### src/rtl/gray_step_encoder.sv
// Debounced step counter with Gray/LED outputs and a multiplexed 2-digit decimal display; GRAY_WRAP_EN selects wrap instead of saturation.
// Latency: btn edge to count change is DEB_CYCLES+3 clocks from the first capturing edge; no backpressure.
module gray_step_encoder #(
    parameter int DEB_CYCLES     = 270000,
    parameter int REFRESH_CYCLES = 27000
) (
    input  logic       clk,
    input  logic       rst,
    input  logic       btn,
    input  logic       dir,
    output logic [3:0] gray,
    output logic [3:0] binary,
    output logic [3:0] leds,
    output logic       uni,
    output logic       dec,
    output logic       segA,
    output logic       segB,
    output logic       segC,
    output logic       segD,
    output logic       segE,
    output logic       segF,
    output logic       segG
);

    localparam int DW = (DEB_CYCLES > 1) ? $clog2(DEB_CYCLES) : 1;
    localparam int RW = (REFRESH_CYCLES > 1) ? $clog2(REFRESH_CYCLES) : 1;
    localparam logic [DW-1:0] DEB_LAST = DW'(DEB_CYCLES - 1);
    localparam logic [RW-1:0] REF_LAST = RW'(REFRESH_CYCLES - 1);

`ifdef GRAY_WRAP_EN
    localparam logic WRAP = 1'b1;
`else
    localparam logic WRAP = 1'b0;
`endif

    logic          btn_s1, btn_s2;
    logic          dir_s1, dir_s2;
    logic [DW-1:0] deb_cnt;
    logic          deb_lvl;
    logic          deb_lvl_d;
    logic          step;
    logic [1:0]    fill;
    logic          mask;
    logic [3:0]    count;
    logic [3:0]    next_count;
    logic [RW-1:0] ref_cnt;
    logic          sel;

    always_comb begin
        next_count = count;
        if (dir_s2) begin
            if (count == 4'd15)
                next_count = WRAP ? 4'd0 : 4'd15;
            else
                next_count = count + 4'd1;
        end else begin
            if (count == 4'd0)
                next_count = WRAP ? 4'd15 : 4'd0;
            else
                next_count = count - 4'd1;
        end
    end

    // mask blocks the step from a press that was already held across reset;
    // it lifts once the synchronizer has refilled and shows the button released.
    always_ff @(posedge clk) begin
        if (rst) begin
            btn_s1    <= 1'b0;
            btn_s2    <= 1'b0;
            dir_s1    <= 1'b0;
            dir_s2    <= 1'b0;
            deb_cnt   <= '0;
            deb_lvl   <= 1'b0;
            deb_lvl_d <= 1'b0;
            step      <= 1'b0;
            fill      <= 2'b00;
            mask      <= 1'b1;
            count     <= 4'd0;
            ref_cnt   <= '0;
            sel       <= 1'b0;
        end else begin
            btn_s1    <= btn;
            btn_s2    <= btn_s1;
            dir_s1    <= dir;
            dir_s2    <= dir_s1;
            deb_lvl_d <= deb_lvl;
            step      <= deb_lvl & ~deb_lvl_d & ~mask;
            fill      <= {fill[0], 1'b1};

            if (btn_s2 == deb_lvl) begin
                deb_cnt <= '0;
            end else if (deb_cnt == DEB_LAST) begin
                deb_lvl <= btn_s2;
                deb_cnt <= '0;
            end else begin
                deb_cnt <= deb_cnt + 1'b1;
            end

            if (fill[1] && !btn_s2)
                mask <= 1'b0;

            if (step)
                count <= next_count;

            if (ref_cnt == REF_LAST) begin
                ref_cnt <= '0;
                sel     <= ~sel;
            end else begin
                ref_cnt <= ref_cnt + 1'b1;
            end
        end
    end

    function automatic logic [6:0] seg_of(input logic [3:0] d);
        case (d)
            4'd0:    seg_of = 7'b1111110;
            4'd1:    seg_of = 7'b0110000;
            4'd2:    seg_of = 7'b1101101;
            4'd3:    seg_of = 7'b1111001;
            4'd4:    seg_of = 7'b0110011;
            4'd5:    seg_of = 7'b1011011;
            4'd6:    seg_of = 7'b1011111;
            4'd7:    seg_of = 7'b1110000;
            4'd8:    seg_of = 7'b1111111;
            4'd9:    seg_of = 7'b1111011;
            default: seg_of = 7'b0000000;
        endcase
    endfunction

    logic       tens;
    logic [3:0] units;
    logic [3:0] digit;
    logic [6:0] seg;

    always_comb begin
        tens  = (count >= 4'd10);
        units = tens ? (count - 4'd10) : count;
        digit = sel ? {3'b000, tens} : units;
        // a leading zero on the tens digit is blanked rather than shown
        seg   = (sel && !tens) ? 7'b0000000 : seg_of(digit);
    end

    assign binary = count;
    assign gray   = count ^ (count >> 1);
    assign leds   = gray;
    assign uni    = ~sel;
    assign dec    = sel;
    assign {segA, segB, segC, segD, segE, segF, segG} = seg;

endmodule

### config.mk
export PLATFORM = ihp-sg13g2
export DESIGN_NAME = gray_step_encoder
export DESIGN_NICKNAME = d
export VERILOG_FILES = /design/src/rtl/gray_step_encoder.sv
export SDC_FILE = /design/constraint.sdc
export NUM_CORES = 1
export LEC_CHECK = 0
export ABC_AREA = 0
export BUFFER_PORTS_ARGS = -buffer_cell sg13g2_buf_2
export CORE_MARGIN = 35
export CORE_UTILIZATION = 55
export CTS_BUF_LIST = sg13g2_buf_16
export CTS_CLUSTER_SIZE = 8
export DETAILED_ROUTE_END_ITERATION = 8
export GPL_ROUTABILITY_DRIVEN = 0
export MAX_ROUTING_LAYER = Metal4
export PLACE_DENSITY = 0.8
export SYNTH_ARGS = -nofsm -noshare
export SYNTH_HDL_FRONTEND = slang
export SYNTH_SLANG_ARGS = --single-unit
export TNS_END_PERCENT = 50
### constraint.sdc
create_clock -name clk -period 2.4 [get_ports clk]
set_input_delay 0.36 -clock clk [delete_from_list [all_inputs] [get_ports clk]]
set_output_delay 0.36 -clock clk [all_outputs]
set_load 0.02 [all_outputs]
==> results of run 1 <==
## synthesized netlist by cell type (3+ instances only)
master,instances
sg13g2_nand4_1,14
sg13g2_nand2_1,16
sg13g2_xor2_1,14
sg13g2_or3_1,7
sg13g2_nand3_1,17
sg13g2_o21ai_1,22
sg13g2_nor4_1,3
sg13g2_nor2b_1,9
sg13g2_dfrbpq_1,49
sg13g2_a21oi_1,19
sg13g2_buf_2,3
sg13g2_nor2_1,35
sg13g2_or2_1,3
sg13g2_and3_1,3
sg13g2_and4_1,5
sg13g2_xnor2_1,13
sg13g2_and2_1,5
sg13g2_buf_1,14
sg13g2_nor3_1,8
sg13g2_inv_1,11
sg13g2_nand3b_1,3
sg13g2_buf_8,3
sg13g2_a21o_1,3
## path summary, 6_finish.rpt
kind | cells past startpoint | end | slack, ns | startpoint
setup / recovery | 6 | deb_cnt[9] | 0.85 | deb_cnt[0]
hold reg to reg | 1 | btn_s2 | 0.25 | btn_s1
hold / removal | 1 | btn_s2 | 0.25 | btn_s1
setup reg to reg | 6 | deb_cnt[9] | 0.85 | deb_cnt[0]
## area by class of cell
cell class	count	area, um^2
sequential	49	2400
fill	364	2380
multi-input combinational	208	2090
clock buffer	9	408
tie	49	356
timing repair buffer	38	319
inverter	11	59.9
clock inverter	7	38.1
## cell families (layout without fill, tap and decap cells)
family | count (synthesis) | count (layout)
AO/OA/AOI/OAI | 48 | 48
other | 1 | 49
buffers and inverters | 32 | 65
flip-flops | 49 | 49
multiplexers | 1 | 1
XOR/XNOR | 27 | 27
AND/OR/NAND/NOR | 132 | 132
## flip-flops by register name (all words and copies together) (netlist names)
name,flops
btn_s2,1
dec,1
deb_lvl,1
binary,4
deb_lvl_d,1
dir_s2,1
step,1
btn_s1,1
dir_s1,1
ref_cnt,15
fill,2
mask,1
deb_cnt,19
## power breakdown
group | internal (uW) | switching [uW]
combinational | 8.19 | 18.5
sequential | 1120 | 4.65
clock | 553 | 238
## routing by layer
metal | GRT usage | vias to the layer above
Metal1 | - | 1142
Metal2 | 0.0984 | 853
Metal3 | 0.0600 | 11
Metal4 | 0.000671 | 0
Metal5 | - | -
## per-stage QoR
stage | setup WS [ns] | area (um^2) | cells | total power (uW) | util
floorplan | 1.03 | 5120 | 338 | 1150 | -
global placement | 0.910 | 5230 | 355 | 1150 | 0.649
CTS | 0.835 | 5670 | 371 | 1950 | 0.704
detailed placement | 0.843 | 5230 | 355 | 1160 | 0.649
global route | 0.687 | 5670 | 371 | 1980 | 0.704
finish | 0.848 | 5670 | 371 | 1940 | 0.704
==> results.ini, run 1 <==
[synthesis]
synth-seq-area-share = 0.503
synth_xor_xnor_area_share = 0.0821
synthesis.area_um2 = 4770
ys_seq_elements = 49
yosys-mux-area-fraction = 0.00380
yosys.area.top_type = sg13g2_dfrbpq_1
yosys_warnings = 1
postSynth.topFlopCell = sg13g2_dfrbpq_1
synth_top_area_frac = 0.503
area_fraction_in_compound_gates_after_synthesis = 0.0966
netlist_top_cells_area = sg13g2_dfrbpq_1 50%, sg13g2_nor2_1 5.3%, sg13g2_xor2_1 4.3%
yosys.area_share.simple = 0.256
postSynthCellCount = 290
synth.avg_cell_area_um2 = 16.5
combinational_family_with_the_most_area_after_synthesis = simple AND/OR/NAND/NOR gates
synth.lib_cells_used.distinct = 31

[clock_tree]
clockBufferDepth = 2
ctsHtreeMaxLevel = 3
tritoncts_num_sinks = 49
hold_buffers = 0
post_cts.repair.setup_buffers = 0
tritoncts = built
clkSlewWorstSetupHoldPaths_ns = 0.02
ctsRootBufferMaster = sg13g2_buf_16
cts_resized = 0
cts-buffers-inserted = 9
clk-insertion-delay-late_ns = 0.16

[placement]
place.detailed.hpwl_um = 5470
io_buffers = 24

[global_route]
grt_remaining_overflow = 0
antenna_violations_before_repair = 0
globalRouteTotalUtil = 0.0536
grt_first_pass_wirelength_um = 11900
via_count_of_the_first_global_routing_pass = 2079
largest_net_degree_at_the_start_of_global_routing = 9

[routing]
route.antenna.remaining_nets = 0
top_layer = Metal4
detailedRoute.firstIterationViolations = 106
first_pass_iters = 4
route.final.wire_length_um = 7170
drt-vias-per-instance = 5.41
detail_route.wl_per_cell_um = 19.3
metal2_length_um = 3900
detail_route.drc_violations = 0
metal3WireLength_um = 3200
route.vias.total = 2006
metal4_length_um = 75

[floorplan]
dieArea_um2 = 26600
initial_utilization = 0.592
design.core.area_um2 = 8050
site_rows = 23
tapcell.inserted = 0
die_height_um = 163
dieWidth_um = 163
boundary_pins = 25

[worst_setup_path]
setup.worst_path.start_class = flop
cpMostUsedCell = sg13g2_buf_1
critical_path_class = reg -> reg
ordered_cell_list_for_the_critical_path = and4_1 -> nand4_1 -> o21ai_1 -> buf_1 -> buf_1 -> nor2_1
crit_buf_inv = 2
cp_max_fo = 7
timing.critical_path.to_type = flop
slowest_stage = sg13g2_o21ai_1
worstPathRequired_ns = 2.44
timing.critical_path.max_delay_family = simple AND/OR/NAND/NOR gates
arrival_ns = 1.59
cpPeakStageDelay_ns = 0.32

[status]
status = completed

[sta]
setup_viol_count_final = 0
fin_worst_hold_slack_ns = 0.253
setup_tns_ns = 0
grt_setup_unrepaired = no
hold_violations = 0
finalMaxSlewViolations = 0
post-route-period-util = 0.647
worst-slew-pin-transition_ns = 0.367
fmax_mhz = 644
fanout_violations = 0
final.min_clock_period_ns = 1.55
max_slew_margin = 0.853
clock_skew_ns = 0.00366

[flow_run]
max-cap-violations = 0

[power]
vdd_ir_drop_max_mv = 3.19
cellPowerDensity_nw_per_um2 = 342
p_leak_uw = 0.181

[finish]
num_antenna_cells = 0
area_delta_synth_final_pct = 18.9
commonest_cells_after_routing_fill_and_taps_aside = 49 x sg13g2_dfrbpq_1, 49 x sg13g2_tiehi, 35 x sg13g2_nor2_1, 24 x sg13g2_buf_2, 22 x sg13g2_o21ai_1
drive_above_1_share = 0.0916
final_net_count = 370

[hold_path]
worst_hold_path_type = reg -> reg

(Power assumes the default switching activity.)
==> run 2: changes to the inputs <==
- clock period: 2.4 -> 1.5 ns (I/O delays scaled with it)
==> run 2 against run 1 <==
Effect of this change:
- core utilization rose by 0.47 points
- via count rose by 4.9%
- wire length rose by 7.7%
- first-iteration DRC count rose by 17%
- clock skew fell by 0.0017 ns
- register-to-register slack got worse by 0.61 ns
- final cell count rose by 1.3%
==> results.ini, run 2 (same netlist as run 1, synthesis figures left out) <==
[clock_tree]
tritoncts_num_sinks = 49
ctsHtreeMaxLevel = 3
ctsRootBufferMaster = sg13g2_buf_16
clkSlewWorstSetupHoldPaths_ns = 0.02
clockBufferDepth = 2
cts_resized = 0
clk-insertion-delay-late_ns = 0.16
hold_buffers = 0
post_cts.repair.setup_buffers = 0
tritoncts = built
cts-buffers-inserted = 9

[sta]
setup_viol_count_final = 0
finalMaxSlewViolations = 0
hold_violations = 0
fanout_violations = 0
final.setup.worst_slack_ns = 0.180
grt_setup_unrepaired = no
fin_worst_hold_slack_ns = 0.214
worst-slew-pin-transition_ns = 0.296
clock_skew_ns = 0.00194
post-route-period-util = 0.880
max_slew_margin = 0.882
final.min_clock_period_ns = 1.32
setup_tns_ns = 0
fmax_mhz = 757

[worst_setup_path]
worstPathRequired_ns = 1.27
critical_path.reg2reg.startpoint = deb_cnt[0]
ordered_cell_list_for_the_critical_path = buf_1 -> xor2_1 -> a21o_1 -> a22oi_1 -> buf_2
critical_path_class = reg -> out
count_of_cells_along_the_worst_register_to_register_path = 6
arrival_ns = 1.10
cpPeakStageDelay_ns = 0.25
worst_r2r_endpoint = deb_cnt[9]
setup.worst_path.start_class = flop
slowest_stage = sg13g2_dfrbpq_1
timing.critical_path.to_type = output pin
cp_max_fo = 8
setup.reg_to_reg.worst_slack_ns = 0.24

[finish]
final.fill_count = 373
num_antenna_cells = 0
max_flop_register = deb_cnt
largest_register_ff_count = 19
area.sequential_um2 = 2400
design_area_um2 = 5710
area_delta_synth_final_pct = 19.7
commonest_cells_after_routing_fill_and_taps_aside = 49 x sg13g2_dfrbpq_1, 49 x sg13g2_tiehi, 35 x sg13g2_nor2_1, 25 x sg13g2_buf_2, 22 x sg13g2_o21ai_1
final_net_count = 375
area_of_the_multi_input_gates_um2 = 2090
drive_above_1_share = 0.0931

[routing]
first_pass_iters = 4
metal2_length_um = 4280
detail_route.drc_violations = 0
detailedRoute.firstIterationViolations = 124
metal4_length_um = 202
drt-vias-per-instance = 5.60
route.final.wire_length_um = 7720
detail_route.wl_per_cell_um = 20.5
route.antenna.remaining_nets = 0
metal3WireLength_um = 3240
top_layer = Metal4
route.vias.total = 2105

[hold_path]
hold_depth = 2
hold_path.startpoint = dir
worstHoldEndpoint = dir_s1
worst_hold_path_type = in -> reg

[power]
vdd_ir_drop_max_mv = 4.47
cellPowerDensity_nw_per_um2 = 548
p_leak_uw = 0.178
totalPowerFinal_uw = 3130

[flow_run]
max-cap-violations = 0

[placement]
io_buffers = 24
place.detailed.hpwl_um = 5850
place_worst_setup_slack_ns = 0.250
placed_cell_area_um2 = 5260

[floorplan]
dieArea_um2 = 26600
dieWidth_um = 163
design.core.area_um2 = 8050
tapcell.inserted = 0
boundary_pins = 25
die_height_um = 163
site_rows = 23
initial_utilization = 0.592

[global_route]
grt_remaining_overflow = 0
via_count_of_the_first_global_routing_pass = 2049
globalRouteTotalUtil = 0.0546
grt_first_pass_wirelength_um = 12200
largest_net_degree_at_the_start_of_global_routing = 9
antenna_violations_before_repair = 0

[status]
status = completed

run 2: cell types whose count changed in the layout (fill, tap and decap cells not counted), sizes merged:
cell,delta
buf,+5
run 2: where the power goes:
group,internal [uW],switching (uW)
sequential,1790,7.97
clock,886,404
combinational,14.0,30.5
total,2690,442
run 2: per-layer routing:
| metal | vias to the layer above | global-route usage |
|---|---|---|
| Metal1 | 1151 | - |
| Metal3 | 40 | 0.0583 |
| Metal5 | - | - |
| Metal4 | 0 | 0 |
| Metal2 | 914 | 0.104 |
run 2: layout make-up:
type / count / area share
clock buffers: 9 / 0.0715
clock inverters: 7 / 0.00667
inverters: 11 / 0.0105
multi-input cells: 208 / 0.366
flip-flops and latches: 49 / 0.420
tie cells: 49 / 0.0623
repair buffers: 43 / 0.0626
run 2: worst max path at each step:
stage / from / endpoint / slack [ns] / cells after the start
floorplan: binary[0] / segB / 0.27 / 4
global placement: deb_cnt[0] / deb_cnt[11] / 0.30 / 6
detailed placement: deb_cnt[0] / deb_cnt[9] / 0.25 / 6
CTS: binary[0] / segB / 0.17 / 5
global route: binary[0] / segB / 0.11 / 5
finish: binary[0] / segB / 0.18 / 5
run 2: worst max-delay path: cells and delay by family, from the launching register on:
| kind | cells | cell delay (ns) |
|---|---|---|
| flops | 1 | 0.25 |
| xor+xnor | 1 | 0.19 |
| buf+inv | 2 | 0.30 |
| compound gates | 2 | 0.20 |
run 2: metrics by stage:
stage	utilization	cells
2_1_floorplan	-	338
3_3_place_gp	0.654	360
3_5_place_dp	0.654	360
4_1_cts	0.709	376
5_1_grt	0.709	376
6_report	0.709	376
==> run 3: changes to the inputs <==
- ABC_AREA: 0 -> 1
==> run 3 against run 2 <==
Effect of this change:
- setup slack worse by 0.14 ns
- core utilization up 3.5 points
- worst hold slack got worse by 0.015 ns
- sequential power is essentially flat
- wire length decreased by 13%
- combinational power shrank 6.7%
==> results.ini, run 3 <==
[power]
vdd_ir_drop_max_mv = 3.64
seq_power_share = 0.576
cellPowerDensity_nw_per_um2 = 565
cell_internal_pwr_uw = 2680
power.net_switching_uw = 424
p_leak_uw = 0.150
power.switching_fraction = 0.137
clock_power_share = 0.410
share_comb_of_total_power = 0.013

[sta]
finalMaxSlewViolations = 0
final.min_clock_period_ns = 1.46
post-route-period-util = 0.973
setup_viol_count_final = 0
hold_violations = 0
clock_skew_ns = 0.00207
max_slew_margin = 0.917
grt_setup_unrepaired = yes
fanout_violations = 0
worst-slew-pin-transition_ns = 0.209
fmax_mhz = 685
setup_tns_ns = 0

[clock_tree]
clkSlewWorstSetupHoldPaths_ns = 0.02
clk-insertion-delay-late_ns = 0.16
tritoncts_num_sinks = 49
hold_buffers = 0
tritoncts = built
ctsRootBufferMaster = sg13g2_buf_16
ctsHtreeMaxLevel = 3
clockBufferDepth = 2
cts-buffers-inserted = 9

[synthesis]
synth_commonest_cells = 51 x sg13g2_nor2_1, 49 x sg13g2_dfrbpq_1, 45 x sg13g2_inv_1, 36 x sg13g2_nand2_1, 35 x sg13g2_nor3_1
yosys_warnings = 1
post-synth-top-count-cell = sg13g2_nor2_1
postSynthCellCount = 293
synth.avg_cell_area_um2 = 14.9
synth-seq-area-share = 0.551
yosys-mux-area-fraction = 0
synth_xor_xnor_area_share = 0.0100
synth_top_area_frac = 0.551
synthesis.area_um2 = 4350
ys_seq_elements = 49
area_fraction_in_compound_gates_after_synthesis = 0.0596
yosys.area.top_type = sg13g2_dfrbpq_1
netlist_top_cells_area = sg13g2_dfrbpq_1 55%, sg13g2_nor2_1 8.5%, sg13g2_nor3_1 7.3%
postSynth.topFlopCell = sg13g2_dfrbpq_1
combinational_family_with_the_most_area_after_synthesis = simple AND/OR/NAND/NOR gates
synth.lib_cells_used.distinct = 20
yosys.area_share.simple = 0.304

[floorplan]
boundary_pins = 25
design.core.area_um2 = 7380
tapcell.inserted = 0
dieArea_um2 = 25300
initial_utilization = 0.589
die_height_um = 159
dieWidth_um = 159
site_rows = 22

[routing]
detail_route.wl_per_cell_um = 17.1
route.antenna.remaining_nets = 0
first_pass_iters = 4
route.final.wire_length_um = 6710
route.vias.total = 1968
detailedRoute.firstIterationViolations = 72
detail_route.drc_violations = 0
drt-vias-per-instance = 5.01

[worst_setup_path]
cp_max_fo = 5
worstPathRequired_ns = 1.55
arrival_ns = 1.51
critical_path_class = reg -> reg
setup.reg_to_reg.worst_slack_ns = 0.04
setup.worst_path.start_class = flop
timing.critical_path.to_type = flop

[placement]
io_buffers = 24
placed_cell_area_um2 = 4950
place.detailed.hpwl_um = 4990

[finish]
commonest_cells_after_routing_fill_and_taps_aside = 51 x sg13g2_inv_1, 49 x sg13g2_nor2_1, 49 x sg13g2_tiehi, 46 x sg13g2_dfrbpq_1, 34 x sg13g2_nor3_1
drive_above_1_share = 0.137
design_area_um2 = 5490
max_flop_register = deb_cnt
final_net_count = 392
num_antenna_cells = 0
final.fill_count = 324
area_delta_synth_final_pct = 26.2
largest_register_ff_count = 19
layout_commonest_cell = sg13g2_inv_1

[global_route]
globalRouteTotalUtil = 0.0496
antenna_violations_before_repair = 0
grt_remaining_overflow = 0
grt_first_pass_wirelength_um = 10700
largest_net_degree_at_the_start_of_global_routing = 9
via_count_of_the_first_global_routing_pass = 1904

[status]
status = completed

[flow_run]
max-cap-violations = 0

[hold_path]
worst_hold_path_type = in -> reg

[run 3: changes by cell type after synthesis, moves of 4 or more]
| cell | before | now |
|---|---|---|
| sg13g2_buf_1 | 14 | 10 |
| sg13g2_xnor2_1 | 13 | 0 |
| sg13g2_xor2_1 | 14 | 3 |
| sg13g2_and4_1 | 5 | 0 |
| sg13g2_nand3_1 | 17 | 5 |
| sg13g2_nand4_1 | 14 | 6 |
| sg13g2_inv_1 | 11 | 45 |
| sg13g2_nor3_1 | 8 | 35 |
| sg13g2_o21ai_1 | 22 | 11 |
| sg13g2_or3_1 | 7 | 0 |
| sg13g2_nand2_1 | 16 | 36 |
| sg13g2_nor2_1 | 35 | 51 |
| sg13g2_nor3_2 | 0 | 4 |
[run 3: final timing paths]
path                   start  cells after the start           to
setup reg to reg  deb_cnt[2]                     10  deb_cnt[18]
hold / removal           rst                      2       btn_s2
hold reg to reg    deb_lvl_d                      1         step
setup / recovery  deb_cnt[2]                     10  deb_cnt[18]
[run 3: power by group through the flow]
stage | Combinational, uW | Clock, uW | Sequential [uW]
2_1_floorplan | 31.2 | 0 | 1800
3_3_place_gp | 39.3 | 0 | 1800
3_5_place_dp | 39.9 | 0 | 1800
4_1_cts | 40.3 | 1300 | 1790
5_1_grt | 48.8 | 1340 | 1790
6_report | 41.5 | 1270 | 1790
[run 3: area by class of cell]
cell class	count	area (um^2)	share of cell area
Clock buffer	9	408	0.0743
Clock inverter	7	38.1	0.00694
Inverter	45	247	0.0449
Multi-Input combinational cell	188	1660	0.302
Sequential cell	49	2410	0.438
Tie cell	49	356	0.0647
Timing Repair Buffer	46	379	0.0690
[run 3: repair_timing]
item / 4_1_cts / 5_1_grt
setup buffers: 2 / 6
endpoints found under the setup margin: 1 / 10
gates resized for setup: 3 / 10
pin swaps: 1 / 3
[run 3: cell families after synthesis]
kind of cell / Yosys count
simple gates: 157
buf+inv: 55
flops: 49
compound gates: 28
xor+xnor: 3
other cells: 1
[run 3: layer usage]
| metal | up-vias | global-route usage | routed length, um |
|---|---|---|---|
| Metal1 | 1118 | - | - |
| Metal2 | 824 | 0.0874 | 3730 |
| Metal3 | 26 | 0.0589 | 2890 |
| Metal4 | 0 | 0 | 91 |
| Metal5 | - | - | 0 |
[run 3: critical path, stage by stage (launching register included)]
cell and delay, ns:
sg13g2_dfrbpq_2 0.19, sg13g2_nand3_1 0.13, sg13g2_nor3_2 0.10, sg13g2_nand4_1 0.15, sg13g2_nor3_2 0.11, sg13g2_nand4_1 0.17
sg13g2_nor3_2 0.18, sg13g2_buf_1 0.11, sg13g2_nand4_1 0.10, sg13g2_nand2_1 0.07, sg13g2_nor2b_2 0.03
[run 3: metrics by stage]
| stage | setup slack [ns] | hold slack, ns | utilization | power [uW] | std cells |
|---|---|---|---|---|---|
| after floorplan | 0.0266 | 0.224 | - | 1830 | 341 |
| after global placement | 0.0838 | 0.227 | 0.670 | 1840 | 369 |
| after detailed placement | -0.0378 | 0.232 | 0.670 | 1840 | 369 |
| after CTS | 0.00504 | 0.193 | 0.734 | 3130 | 387 |
| after global routing | -0.106 | 0.203 | 0.744 | 3180 | 393 |
| final | 0.0407 | 0.199 | 0.744 | 3110 | 393 |
